--- src/rtl/nn_dense_layer_engine_if.sv ---
// rtl/nn_dense_layer_engine_if.sv - pixel/weight/bias/result signal bundle for the dense layer engine
interface nn_dense_layer_engine_if #(
  parameter int N_IN  = 64,
  parameter int N_OUT = 4,
  parameter int IN_W  = 1,
  parameter int WW    = 4,
  parameter int ACC_W = 12,
  parameter int OUT_W = 8
);
  localparam int AW = $clog2(N_IN);
  localparam int CW = $clog2(N_OUT);

  logic                   start;
  logic                   in_valid;
  logic                   in_ready;
  logic [IN_W-1:0]        in_pixel;
  logic [AW-1:0]          w_addr;
  logic [N_OUT*WW-1:0]    w_data;
  logic [N_OUT*ACC_W-1:0] b_data;
  logic                   out_valid;
  logic                   out_ready;
  logic [N_OUT*OUT_W-1:0] out_data;
  logic [CW-1:0]          argmax;
  logic                   sat;
  logic                   busy;

  modport master (
    output start, in_valid, in_pixel, w_data, b_data, out_ready,
    input  in_ready, w_addr, out_valid, out_data, argmax, sat, busy
  );

  modport slave (
    input  start, in_valid, in_pixel, w_data, b_data, out_ready,
    output in_ready, w_addr, out_valid, out_data, argmax, sat, busy
  );
endinterface

--- src/rtl/nn_dense_layer_engine.sv ---
// rtl/nn_dense_layer_engine.sv - streaming fully-connected layer with saturating MAC, clip and argmax
module nn_dense_layer_engine #(
  parameter int N_IN  = 64,
  parameter int N_OUT = 4,
  parameter int IN_W  = 1,
  parameter int WW    = 4,
  parameter int ACC_W = 12,
  parameter int OUT_W = 8,
  parameter int RELU  = 1
) (
  input  logic                    clk,
  input  logic                    rst_n,
  input  logic                    ena,
  nn_dense_layer_engine_if.slave  bus
);
  localparam int AW = $clog2(N_IN);
  localparam int CW = $clog2(N_OUT);
  localparam int SW = ACC_W + 2;

  localparam logic signed [SW-1:0]    ACC_MAX  = {3'b000, {(ACC_W-1){1'b1}}};
  localparam logic signed [SW-1:0]    ACC_MIN  = {3'b111, {(ACC_W-1){1'b0}}};
  localparam logic signed [ACC_W-1:0] U_MAX    = {{(ACC_W-OUT_W){1'b0}}, {OUT_W{1'b1}}};
  localparam logic signed [ACC_W-1:0] S_MAX    = {{(ACC_W-OUT_W+1){1'b0}}, {(OUT_W-1){1'b1}}};
  localparam logic signed [ACC_W-1:0] S_MIN    = {{(ACC_W-OUT_W+1){1'b1}}, {(OUT_W-1){1'b0}}};
  // Flipping the MSB turns a signed comparison into an unsigned one.
  localparam logic [OUT_W-1:0]        KEY_FLIP = (RELU != 0) ? '0 : {1'b1, {(OUT_W-1){1'b0}}};

  typedef enum logic [1:0] {IDLE, ACCUM, FINAL, HOLD} state_t;

  state_t                  state, state_nxt;
  logic signed [ACC_W-1:0] acc     [N_OUT];
  logic signed [ACC_W-1:0] acc_nxt [N_OUT];
  logic [N_OUT-1:0]        clamp;
  logic [AW-1:0]           cnt;
  logic                    accept, last_beat;
  logic [N_OUT*OUT_W-1:0]  clip_vec;
  logic [CW-1:0]           best_idx;
  logic [OUT_W-1:0]        best_key;
  logic                    out_valid_q, sat_q;
  logic [N_OUT*OUT_W-1:0]  out_data_q;
  logic [CW-1:0]           argmax_q;

  function automatic logic signed [ACC_W-1:0] sat_add(
    input  logic signed [ACC_W-1:0] a,
    input  logic [IN_W-1:0]         px,
    input  logic [WW-1:0]           w,
    output logic                    hit
  );
    logic signed [SW-1:0] px_ext, w_ext, sum;
    px_ext = {{(SW-IN_W){1'b0}}, px};
    w_ext  = {{(SW-WW){w[WW-1]}}, w};
    sum    = {{2{a[ACC_W-1]}}, a} + px_ext * w_ext;
    hit    = 1'b0;
    if (sum > ACC_MAX) begin
      hit = 1'b1;
      return ACC_MAX[ACC_W-1:0];
    end else if (sum < ACC_MIN) begin
      hit = 1'b1;
      return ACC_MIN[ACC_W-1:0];
    end
    return sum[ACC_W-1:0];
  endfunction

  function automatic logic [OUT_W-1:0] clip(input logic signed [ACC_W-1:0] a);
    if (RELU != 0) begin
      if (a[ACC_W-1])  return '0;
      if (a > U_MAX)   return '1;
      return a[OUT_W-1:0];
    end
    if (a > S_MAX)     return S_MAX[OUT_W-1:0];
    if (a < S_MIN)     return S_MIN[OUT_W-1:0];
    return a[OUT_W-1:0];
  endfunction

  assign bus.in_ready  = ena && (state == ACCUM);
  assign bus.w_addr    = (state == ACCUM) ? cnt : '0;
  assign bus.busy      = (state != IDLE);
  assign bus.out_valid = out_valid_q;
  assign bus.out_data  = out_data_q;
  assign bus.argmax    = argmax_q;
  assign bus.sat       = sat_q;
  assign accept        = bus.in_valid && bus.in_ready;
  assign last_beat     = (cnt == AW'(N_IN - 1));

  always_comb begin
    state_nxt = state;
    case (state)
      IDLE:    if (bus.start)                    state_nxt = ACCUM;
      ACCUM:   if (accept && last_beat)          state_nxt = FINAL;
      FINAL:                                     state_nxt = HOLD;
      HOLD:    if (out_valid_q && bus.out_ready) state_nxt = IDLE;
      default:                                   state_nxt = IDLE;
    endcase
  end

  always_comb begin
    acc_nxt = acc;
    clamp   = '0;
    for (int k = 0; k < N_OUT; k++)
      acc_nxt[k] = sat_add(acc[k], bus.in_pixel, bus.w_data[k*WW +: WW], clamp[k]);
  end

  // Strict greater-than keeps the lowest index on ties.
  always_comb begin
    clip_vec = '0;
    best_idx = '0;
    for (int k = 0; k < N_OUT; k++)
      clip_vec[k*OUT_W +: OUT_W] = clip(acc[k]);
    best_key = clip_vec[OUT_W-1:0] ^ KEY_FLIP;
    for (int k = 1; k < N_OUT; k++) begin
      if ((clip_vec[k*OUT_W +: OUT_W] ^ KEY_FLIP) > best_key) begin
        best_key = clip_vec[k*OUT_W +: OUT_W] ^ KEY_FLIP;
        best_idx = CW'(k);
      end
    end
  end

  always_ff @(posedge clk) begin
    if (!rst_n) begin
      state       <= IDLE;
      cnt         <= '0;
      out_valid_q <= 1'b0;
      out_data_q  <= '0;
      argmax_q    <= '0;
      sat_q       <= 1'b0;
      for (int k = 0; k < N_OUT; k++) acc[k] <= '0;
    end else if (ena) begin
      state <= state_nxt;
      case (state)
        IDLE: if (bus.start) begin
          for (int k = 0; k < N_OUT; k++) acc[k] <= bus.b_data[k*ACC_W +: ACC_W];
          cnt   <= '0;
          sat_q <= 1'b0;
        end
        ACCUM: if (accept) begin
          for (int k = 0; k < N_OUT; k++) acc[k] <= acc_nxt[k];
          sat_q <= sat_q | (|clamp);
          cnt   <= last_beat ? '0 : cnt + AW'(1);
        end
        FINAL: begin
          out_data_q  <= clip_vec;
          argmax_q    <= best_idx;
          out_valid_q <= 1'b1;
        end
        HOLD: if (bus.out_ready) out_valid_q <= 1'b0;
        default: ;
      endcase
    end
  end
endmodule

--- src/flat_wrapper.sv ---
// flat-port wrapper written by rule: the top's interface ports become plain ports
module nn_dense_layer_engine_flat 
#(
  parameter int N_IN  = 64,
  parameter int N_OUT = 4,
  parameter int IN_W  = 1,
  parameter int WW    = 4,
  parameter int ACC_W = 12,
  parameter int OUT_W = 8,
  parameter int RELU  = 1
)
  (clk, rst_n, ena, bus_start, bus_in_valid, bus_in_pixel, bus_w_data, bus_b_data, bus_out_ready, bus_in_ready, bus_w_addr, bus_out_valid, bus_out_data, bus_argmax, bus_sat, bus_busy);
  nn_dense_layer_engine_if #(.N_IN(N_IN), .N_OUT(N_OUT), .IN_W(IN_W), .WW(WW), .ACC_W(ACC_W), .OUT_W(OUT_W)) bus_i ();
  input  logic clk;
  input  logic rst_n;
  input  logic ena;
  input wire logic [$bits(bus_i.start)-1:0] bus_start;
  input wire logic [$bits(bus_i.in_valid)-1:0] bus_in_valid;
  input wire logic [$bits(bus_i.in_pixel)-1:0] bus_in_pixel;
  input wire logic [$bits(bus_i.w_data)-1:0] bus_w_data;
  input wire logic [$bits(bus_i.b_data)-1:0] bus_b_data;
  input wire logic [$bits(bus_i.out_ready)-1:0] bus_out_ready;
  output wire logic [$bits(bus_i.in_ready)-1:0] bus_in_ready;
  output wire logic [$bits(bus_i.w_addr)-1:0] bus_w_addr;
  output wire logic [$bits(bus_i.out_valid)-1:0] bus_out_valid;
  output wire logic [$bits(bus_i.out_data)-1:0] bus_out_data;
  output wire logic [$bits(bus_i.argmax)-1:0] bus_argmax;
  output wire logic [$bits(bus_i.sat)-1:0] bus_sat;
  output wire logic [$bits(bus_i.busy)-1:0] bus_busy;
  assign bus_i.start = bus_start;
  assign bus_i.in_valid = bus_in_valid;
  assign bus_i.in_pixel = bus_in_pixel;
  assign bus_i.w_data = bus_w_data;
  assign bus_i.b_data = bus_b_data;
  assign bus_i.out_ready = bus_out_ready;
  assign bus_in_ready = bus_i.in_ready;
  assign bus_w_addr = bus_i.w_addr;
  assign bus_out_valid = bus_i.out_valid;
  assign bus_out_data = bus_i.out_data;
  assign bus_argmax = bus_i.argmax;
  assign bus_sat = bus_i.sat;
  assign bus_busy = bus_i.busy;
  nn_dense_layer_engine #(.N_IN(N_IN), .N_OUT(N_OUT), .IN_W(IN_W), .WW(WW), .ACC_W(ACC_W), .OUT_W(OUT_W), .RELU(RELU)) u_core (.clk(clk), .rst_n(rst_n), .ena(ena), .bus(bus_i));
endmodule
--- config.mk ---
export PLATFORM = asap7
export DESIGN_NAME = nn_dense_layer_engine_flat
export DESIGN_NICKNAME = d
export VERILOG_FILES = /design/src/rtl/nn_dense_layer_engine_if.sv /design/src/rtl/nn_dense_layer_engine.sv /design/src/flat_wrapper.sv
export SDC_FILE = /design/constraint.sdc
export NUM_CORES = 1
export LEC_CHECK = 0
export BUFFER_PORTS_ARGS = -buffer_cell BUFx3_ASAP7_75t_R
export CORE_ASPECT_RATIO = 0.7
export CORE_UTILIZATION = 60
export CORNER = TC
export DETAILED_ROUTE_END_ITERATION = 12
export GPL_TIMING_DRIVEN = 0
export PLACE_DENSITY_LB_ADDON = 0.15
export SYNTH_ARGS = -nofsm -noshare
export SYNTH_HDL_FRONTEND = slang
export SYNTH_SLANG_ARGS = --single-unit
--- constraint.sdc ---
# times in ps, capacitances in fF
create_clock -name clk -period 860 [get_ports clk]
set_input_delay 86 -clock clk [delete_from_list [all_inputs] [get_ports clk]]
set_output_delay 86 -clock clk [all_outputs]
set_load 1 [all_outputs]
==> out/metrics.cfg, run 1 <==
[logic_synthesis]
synthArstFlopShare=0
syn_nets=1088
synth.distinct_cells=41
seq_area_frac_synth=0.233
ys_top_cells_by_area=DFFHQNx1 (23%), OA211x2 (9.1%), NAND2x1 (7.9%)
yosysTopAreaCell=DFFHQNx1
syn-instance-count=991
ys_ff_latch=92
netlist_area_um2=115
synth.top_cell.area_share=0.233
ys.flop_type=DFFHQNx1
syn_avg_cell_area_um2=0.116
ys_warn_count=1
netlist_top_cells_count=INVx1 (114), NAND2x1 (104), AO21x1 (95), DFFHQNx1 (92), OA211x2 (90)
yosysMostFrequentCell=INVx1

[floorplanning]
die_area_um2=253
start_util=0.615
die_w_um=18.6
core_area_um2=187
io_pins=115
fp.dieH_um=13.6
rows=42

[sta]
fin_setup_tns_ps=0
fmax_mhz=1300
fin_hold_ws_ps=41.7
setup_ws_ps=89.9
setup_viol_count_final=0
clock_skew_ps=5.65
maxSlewHeadroom=0.508
fin_crit_ps=770
rsz0062_at_grt=false
hold_viol_final=0
slew_violations=0
tightest_slew_ps=157
post-route-period-util=0.895

[placed_design]
gp_congestion=0.623
dp_worst_setup_slack_ps=24.6
dp_cells=1189
io_buffer_count=114
dp_hpwl_um=2230

[final_layout]
drive_gt1_frac=0.424
fin_cells=1205
regArea_um2=26.8
multi_input_area_um2=77.9
syn2layout_area_growth_pct=12.8
nFillCells=1096
utilization=0.694
antenna_cells=0
nets=1213

[drt]
wl_m3_um=1220
drt_iter0_drc=278
routedLengthm2_um=1070
avgViaCountPerCell=8.06
antenna_left=0
drtPass1Iterations=4
dr_total_vias=9714
post_drt_wl_per_cell_um=2.34
drc=0
finalWirelength_um=2820
wl_m4_um=464

[cts]
htreeDepth=3
cts_resized=0
path_clk_slew_ps=31
ctsRootBufferMaster=BUFx4
worstSkewPairLatency_ps=69
cts_buffers=9
cts_tree=done
cts_setup_buffers=0
ctsHoldBuffers=0
cts_max_path_buffers=2
cts.sinks=92

[setup_path]
critical_path_class=primary input to register
reg2regPathDepth=16
startpoint_type=primary input
crit_arrival_ps=833
critPathCaptureType=register
crit_path_max_fanout=10
cp.required_ps=923

[job]
max-cap-violations=0

[pwr]
leakage_nw=119
vdd_ir_drop_max_uv=2800
power_density_nw_per_um2=4260

[global_routing]
grt_usage=0.134
grt_pass1_wl_um=4290
grt_pass1_vias=8378
grt_max_degree=16
overflow=0

[run_status]
outcome=complete, no violations

[min_path]
hold-path-cell-count=3
hold_class=primary input to register

## through the flow
stage               cell area (um^2)  power [mW]
global placement                 128       0.457
detailed placement               128       0.459
floorplan                        115       0.419
CTS                              130       0.552
finish                           130       0.555
global route                     130       0.569
## power by group
part / switching (mW) / leakage (nW) / internal, mW
combinational: 0.163 / 95.5 / 0.151
sequential: 0.00888 / 20.4 / 0.134
clock: 0.0468 / 3.23 / 0.0507
total: 0.218 / 119 / 0.336
## worst paths after layout
check / slack (ps) / start / to
setup / recovery: 90 / bus_in_pixel / u_core.acc[5]
setup reg to reg: 118 / u_core.acc[46] / u_core.bus.argmax[0]
hold / removal: 42 / rst_n / u_core.bus.out_valid
hold reg to reg: 68 / u_core.bus.sat / u_core.bus.sat
## logic make-up (layout without fill, tap and decap cells)
group / count (synthesis) / after routing / share of synthesized area
xor gates and xnor gates: 37 / 37 / 0.0515
DFF: 92 / 92 / 0.233
AOI/OAI and AO/OA: 322 / 322 / 0.308
and+or+nand+nor: 318 / 318 / 0.258
adders and majority gates: 37 / 37 / 0.0585
buffers and inverters: 185 / 315 / 0.0917
## placed cells by master, fill, tap and decap left out, types with 9 or more instances in the layout
cell type	Yosys	layout
OAI21x1	10	10
FAx1	26	26
AND3x1	36	36
XNOR2x2	31	31
MAJx2	11	11
AO21x1	95	95
NOR2x1	24	24
OA211x2	90	90
AND4x1	22	22
OR4x1	23	23
BUFx3	8	122
AO221x1	10	10
AOI21x1	24	24
BUFx4	0	9
BUFx2	59	61
INVx1	114	114
NAND2x1	104	104
OA21x2	65	65
OR3x1	28	28
OR2x2	24	24
DFFHQNx1	92	92
AND2x2	34	34
## state kept, by name (all words and copies together) (netlist names)
name / flops
u_core.bus.argmax: 2
u_core.acc: 48
u_core.bus.out_valid: 1
u_core.bus.out_data: 32
u_core.cnt: 6
u_core.state: 2
u_core.bus.sat: 1
## metal layers
metal | up-vias | global-route usage | part of all wire
M3 | 838 | 0.240 | 0.43
M6 | 0 | 0 | 0
M2 | 5135 | 0.349 | 0.38
M5 | 2 | 0.0245 | 0.023
M1 | 3669 | - | -
M7 | - | 0 | 0
M4 | 70 | 0.0425 | 0.16
## layout make-up
| type | count | area share |
|---|---|---|
| Multi-Input combinational cell | 714 | 0.599 |
| Sequential cell | 92 | 0.206 |
| Timing Repair Buffer | 114 | 0.0766 |
| Buffer | 71 | 0.0429 |
| Inverter | 114 | 0.0383 |
| Tap cell | 84 | 0.0188 |
| Clock buffer | 14 | 0.0165 |
| Clock inverter | 2 | 0.00168 |
## worst max-delay path, cell delays in order
cell     delay [ps]
BUFx3            17
BUFx2            40
BUFx2            49
AND2x2           31
FAx1             19
INVx1            17
FAx1             33
FAx1             43
INVx1            21
OA21x2           27
OA21x2           26
FAx1             22
INVx1            20
FAx1             43
FAx1             52
OA21x2           38
AO21x1           27
FAx1             71
AO21x1           34
BUFx2            32
AO21x1           27
OA21x2           17
OA211x2          31
Power figures use the tool's default switching activity.
==> run 2: changes to the inputs <==
==> constraint.sdc (replaced) <==
# times in ps, capacitances in fF
create_clock -name clk -period 860 [get_ports clk]
set_input_delay 43 -clock clk [delete_from_list [all_inputs] [get_ports clk]]
set_output_delay 43 -clock clk [all_outputs]
set_load 1 [all_outputs]
==> out/metrics.cfg, run 2 (same netlist as run 1, synthesis figures left out) <==
[run_status]
outcome=complete, no violations  ; unchanged

[cts]
cts.sinks=92  ; unchanged
worstSkewPairLatency_ps=69  ; about the same
cts_tree=done  ; unchanged
htreeDepth=3  ; unchanged
cts_buffers=9  ; unchanged
path_clk_slew_ps=32  ; was 31 ps
cts_resized=0  ; unchanged
ctsRootBufferMaster=BUFx4  ; unchanged
cts_setup_buffers=0  ; unchanged
cts_max_path_buffers=2  ; unchanged

[final_layout]
nFillCells=1095  ; was 1096
syn2layout_area_growth_pct=12.9  ; was 12.8%
final_cell_area_um2=130  ; about the same
mostFrequentLayoutCells=BUFx3 (122), INVx1 (114), NAND2x1 (104), AO21x1 (95), DFFHQNx1 (92)  ; unchanged
fin_cells=1206  ; was 1205
final_common_cell=BUFx3  ; unchanged
largest_reg_flops=48  ; unchanged
top_register=u_core.acc  ; unchanged
drive_gt1_frac=0.424  ; about the same
utilization=0.695  ; was 0.694
antenna_cells=0  ; unchanged
nets=1214  ; was 1213

[placed_design]
dp_cells=1189  ; unchanged
gp_congestion=0.623  ; unchanged
postPlaceCellArea_um2=128  ; unchanged
io_buffer_count=114  ; unchanged
dp_hpwl_um=2230  ; unchanged

[pwr]
power_density_nw_per_um2=4260  ; about the same
leakage_nw=119  ; about the same
p_total_mw=0.555  ; about the same
vdd_ir_drop_max_uv=2800  ; about the same

[drt]
drtPass1Iterations=5  ; was 4
routedLengthm2_um=1080  ; was 1070 um
antenna_left=0  ; unchanged
wl_m3_um=1220  ; about the same
wl_m4_um=452  ; was 464 um
drt_iter0_drc=267  ; was 278
drc=0  ; unchanged
dr_total_vias=9690  ; was 9714
avgViaCountPerCell=8.03  ; was 8.06
post_drt_wl_per_cell_um=2.34  ; about the same
finalWirelength_um=2820  ; about the same

[job]
max-cap-violations=0  ; unchanged

[setup_path]
cp.required_ps=928  ; was 923 ps
crit_arrival_ps=811  ; was 833 ps
rrSetupSlack_ps=117  ; was 118 ps
r2r_end=u_core.bus.argmax[0]  ; unchanged
critPathCaptureType=register  ; unchanged
crit_path_max_fanout=10  ; unchanged
critical_path_class=register to register  ; was primary input to register
startpoint_type=register  ; was primary input
rr_startpoint=u_core.acc[46]  ; unchanged
reg2regPathDepth=16  ; unchanged

[global_routing]
grt_max_degree=16  ; unchanged
grt_pass1_vias=8383  ; was 8378
grt_pass1_wl_um=4290  ; about the same
grt_usage=0.134  ; about the same
overflow=0  ; unchanged

[sta]
hold_viol_final=0  ; unchanged
fmax_mhz=1350  ; was 1300 MHz
slew_violations=0  ; unchanged
post-route-period-util=0.864  ; was 0.895
rsz0062_at_grt=false  ; unchanged
fin_setup_tns_ps=0  ; unchanged
setup_viol_count_final=0  ; unchanged
tightest_slew_ps=158  ; was 157 ps
maxSlewHeadroom=0.507  ; was 0.508
fin_crit_ps=743  ; was 770 ps
clock_skew_ps=5.77  ; was 5.65 ps

[min_path]
hold_class=primary input to register  ; unchanged
min_to=u_core.acc[25]  ; was u_core.bus.out_valid
hold-path-cell-count=3  ; unchanged
min-delay-start=bus_b_data[13]  ; was rst_n

[floorplanning]
rows=42  ; unchanged
core_area_um2=187  ; unchanged
io_pins=115  ; unchanged
die_w_um=18.6  ; unchanged
fp.dieH_um=13.6  ; unchanged
die_area_um2=253  ; unchanged
start_util=0.615  ; unchanged

[run 2: what timing repair did]
item | CTS | global route
endpoints found under the hold margin | 1 | 0
hold buffers | 1 | 0
endpoints found under the setup margin | 0 | 0
[run 2: per-layer routing]
layer,vias up,global-route usage,part of all wire
M7,-,0,0
M6,0,0,0
M5,0,0.0245,0.023
M4,76,0.0422,0.16
M3,820,0.240,0.43
M2,5123,0.349,0.38
M1,3671,-,-
[run 2: critical path, stage by stage (launching register included)]
cell and delay [ps]:
DFFHQNx1 81, NAND3x1 61, OA21x2 50, XNOR2x2 41, OR3x1 33, NOR3x1 42, BUFx3 42, OAI21x1 14
AND3x1 23, OR5x1 64, AOI211x1 66, NOR3x1 49, OA21x2 36, OR5x1 40, OR4x1 40, OA221x2 29
OA21x2 25
[run 2: power breakdown]
part	switching, mW	internal [mW]
sequential	0.00892	0.134
combinational	0.163	0.151
clock	0.0467	0.0507
total	0.218	0.336
[run 2: stage by stage]
step | hold WS, ps | setup slack, ps
final | 10.6 | 117
after global routing | 8.03 | 97.2
after CTS | 8.94 | 127
after detailed placement | 68.8 | 67.6
after global placement | 67.6 | 70.7
after floorplan | 52.7 | 162
[run 2: how the worst max path moves through the flow]
stage,cells after the start,to,from,slack [ps]
final,16,u_core.bus.argmax[0],u_core.acc[46],117
after global routing,16,u_core.bus.argmax[0],u_core.acc[44],97
after CTS,16,u_core.bus.argmax[0],u_core.acc[44],127
after detailed placement,23,u_core.acc[10],bus_in_pixel,68
after global placement,23,u_core.acc[10],bus_in_pixel,71
after floorplan,22,u_core.acc[3],bus_in_pixel,162
[run 2: final cells by class]
type | count | area (um^2) | share of cell area
multi-input cells | 714 | 77.9 | 0.599
flip-flops and latches | 92 | 26.8 | 0.206
repair buffers | 115 | 10.0 | 0.0772
plain buffers | 71 | 5.58 | 0.0429
inverters | 114 | 4.99 | 0.0383
well taps | 84 | 2.45 | 0.0188
clock buffers | 14 | 2.14 | 0.0165
clock inverters | 2 | 0.219 | 0.00168
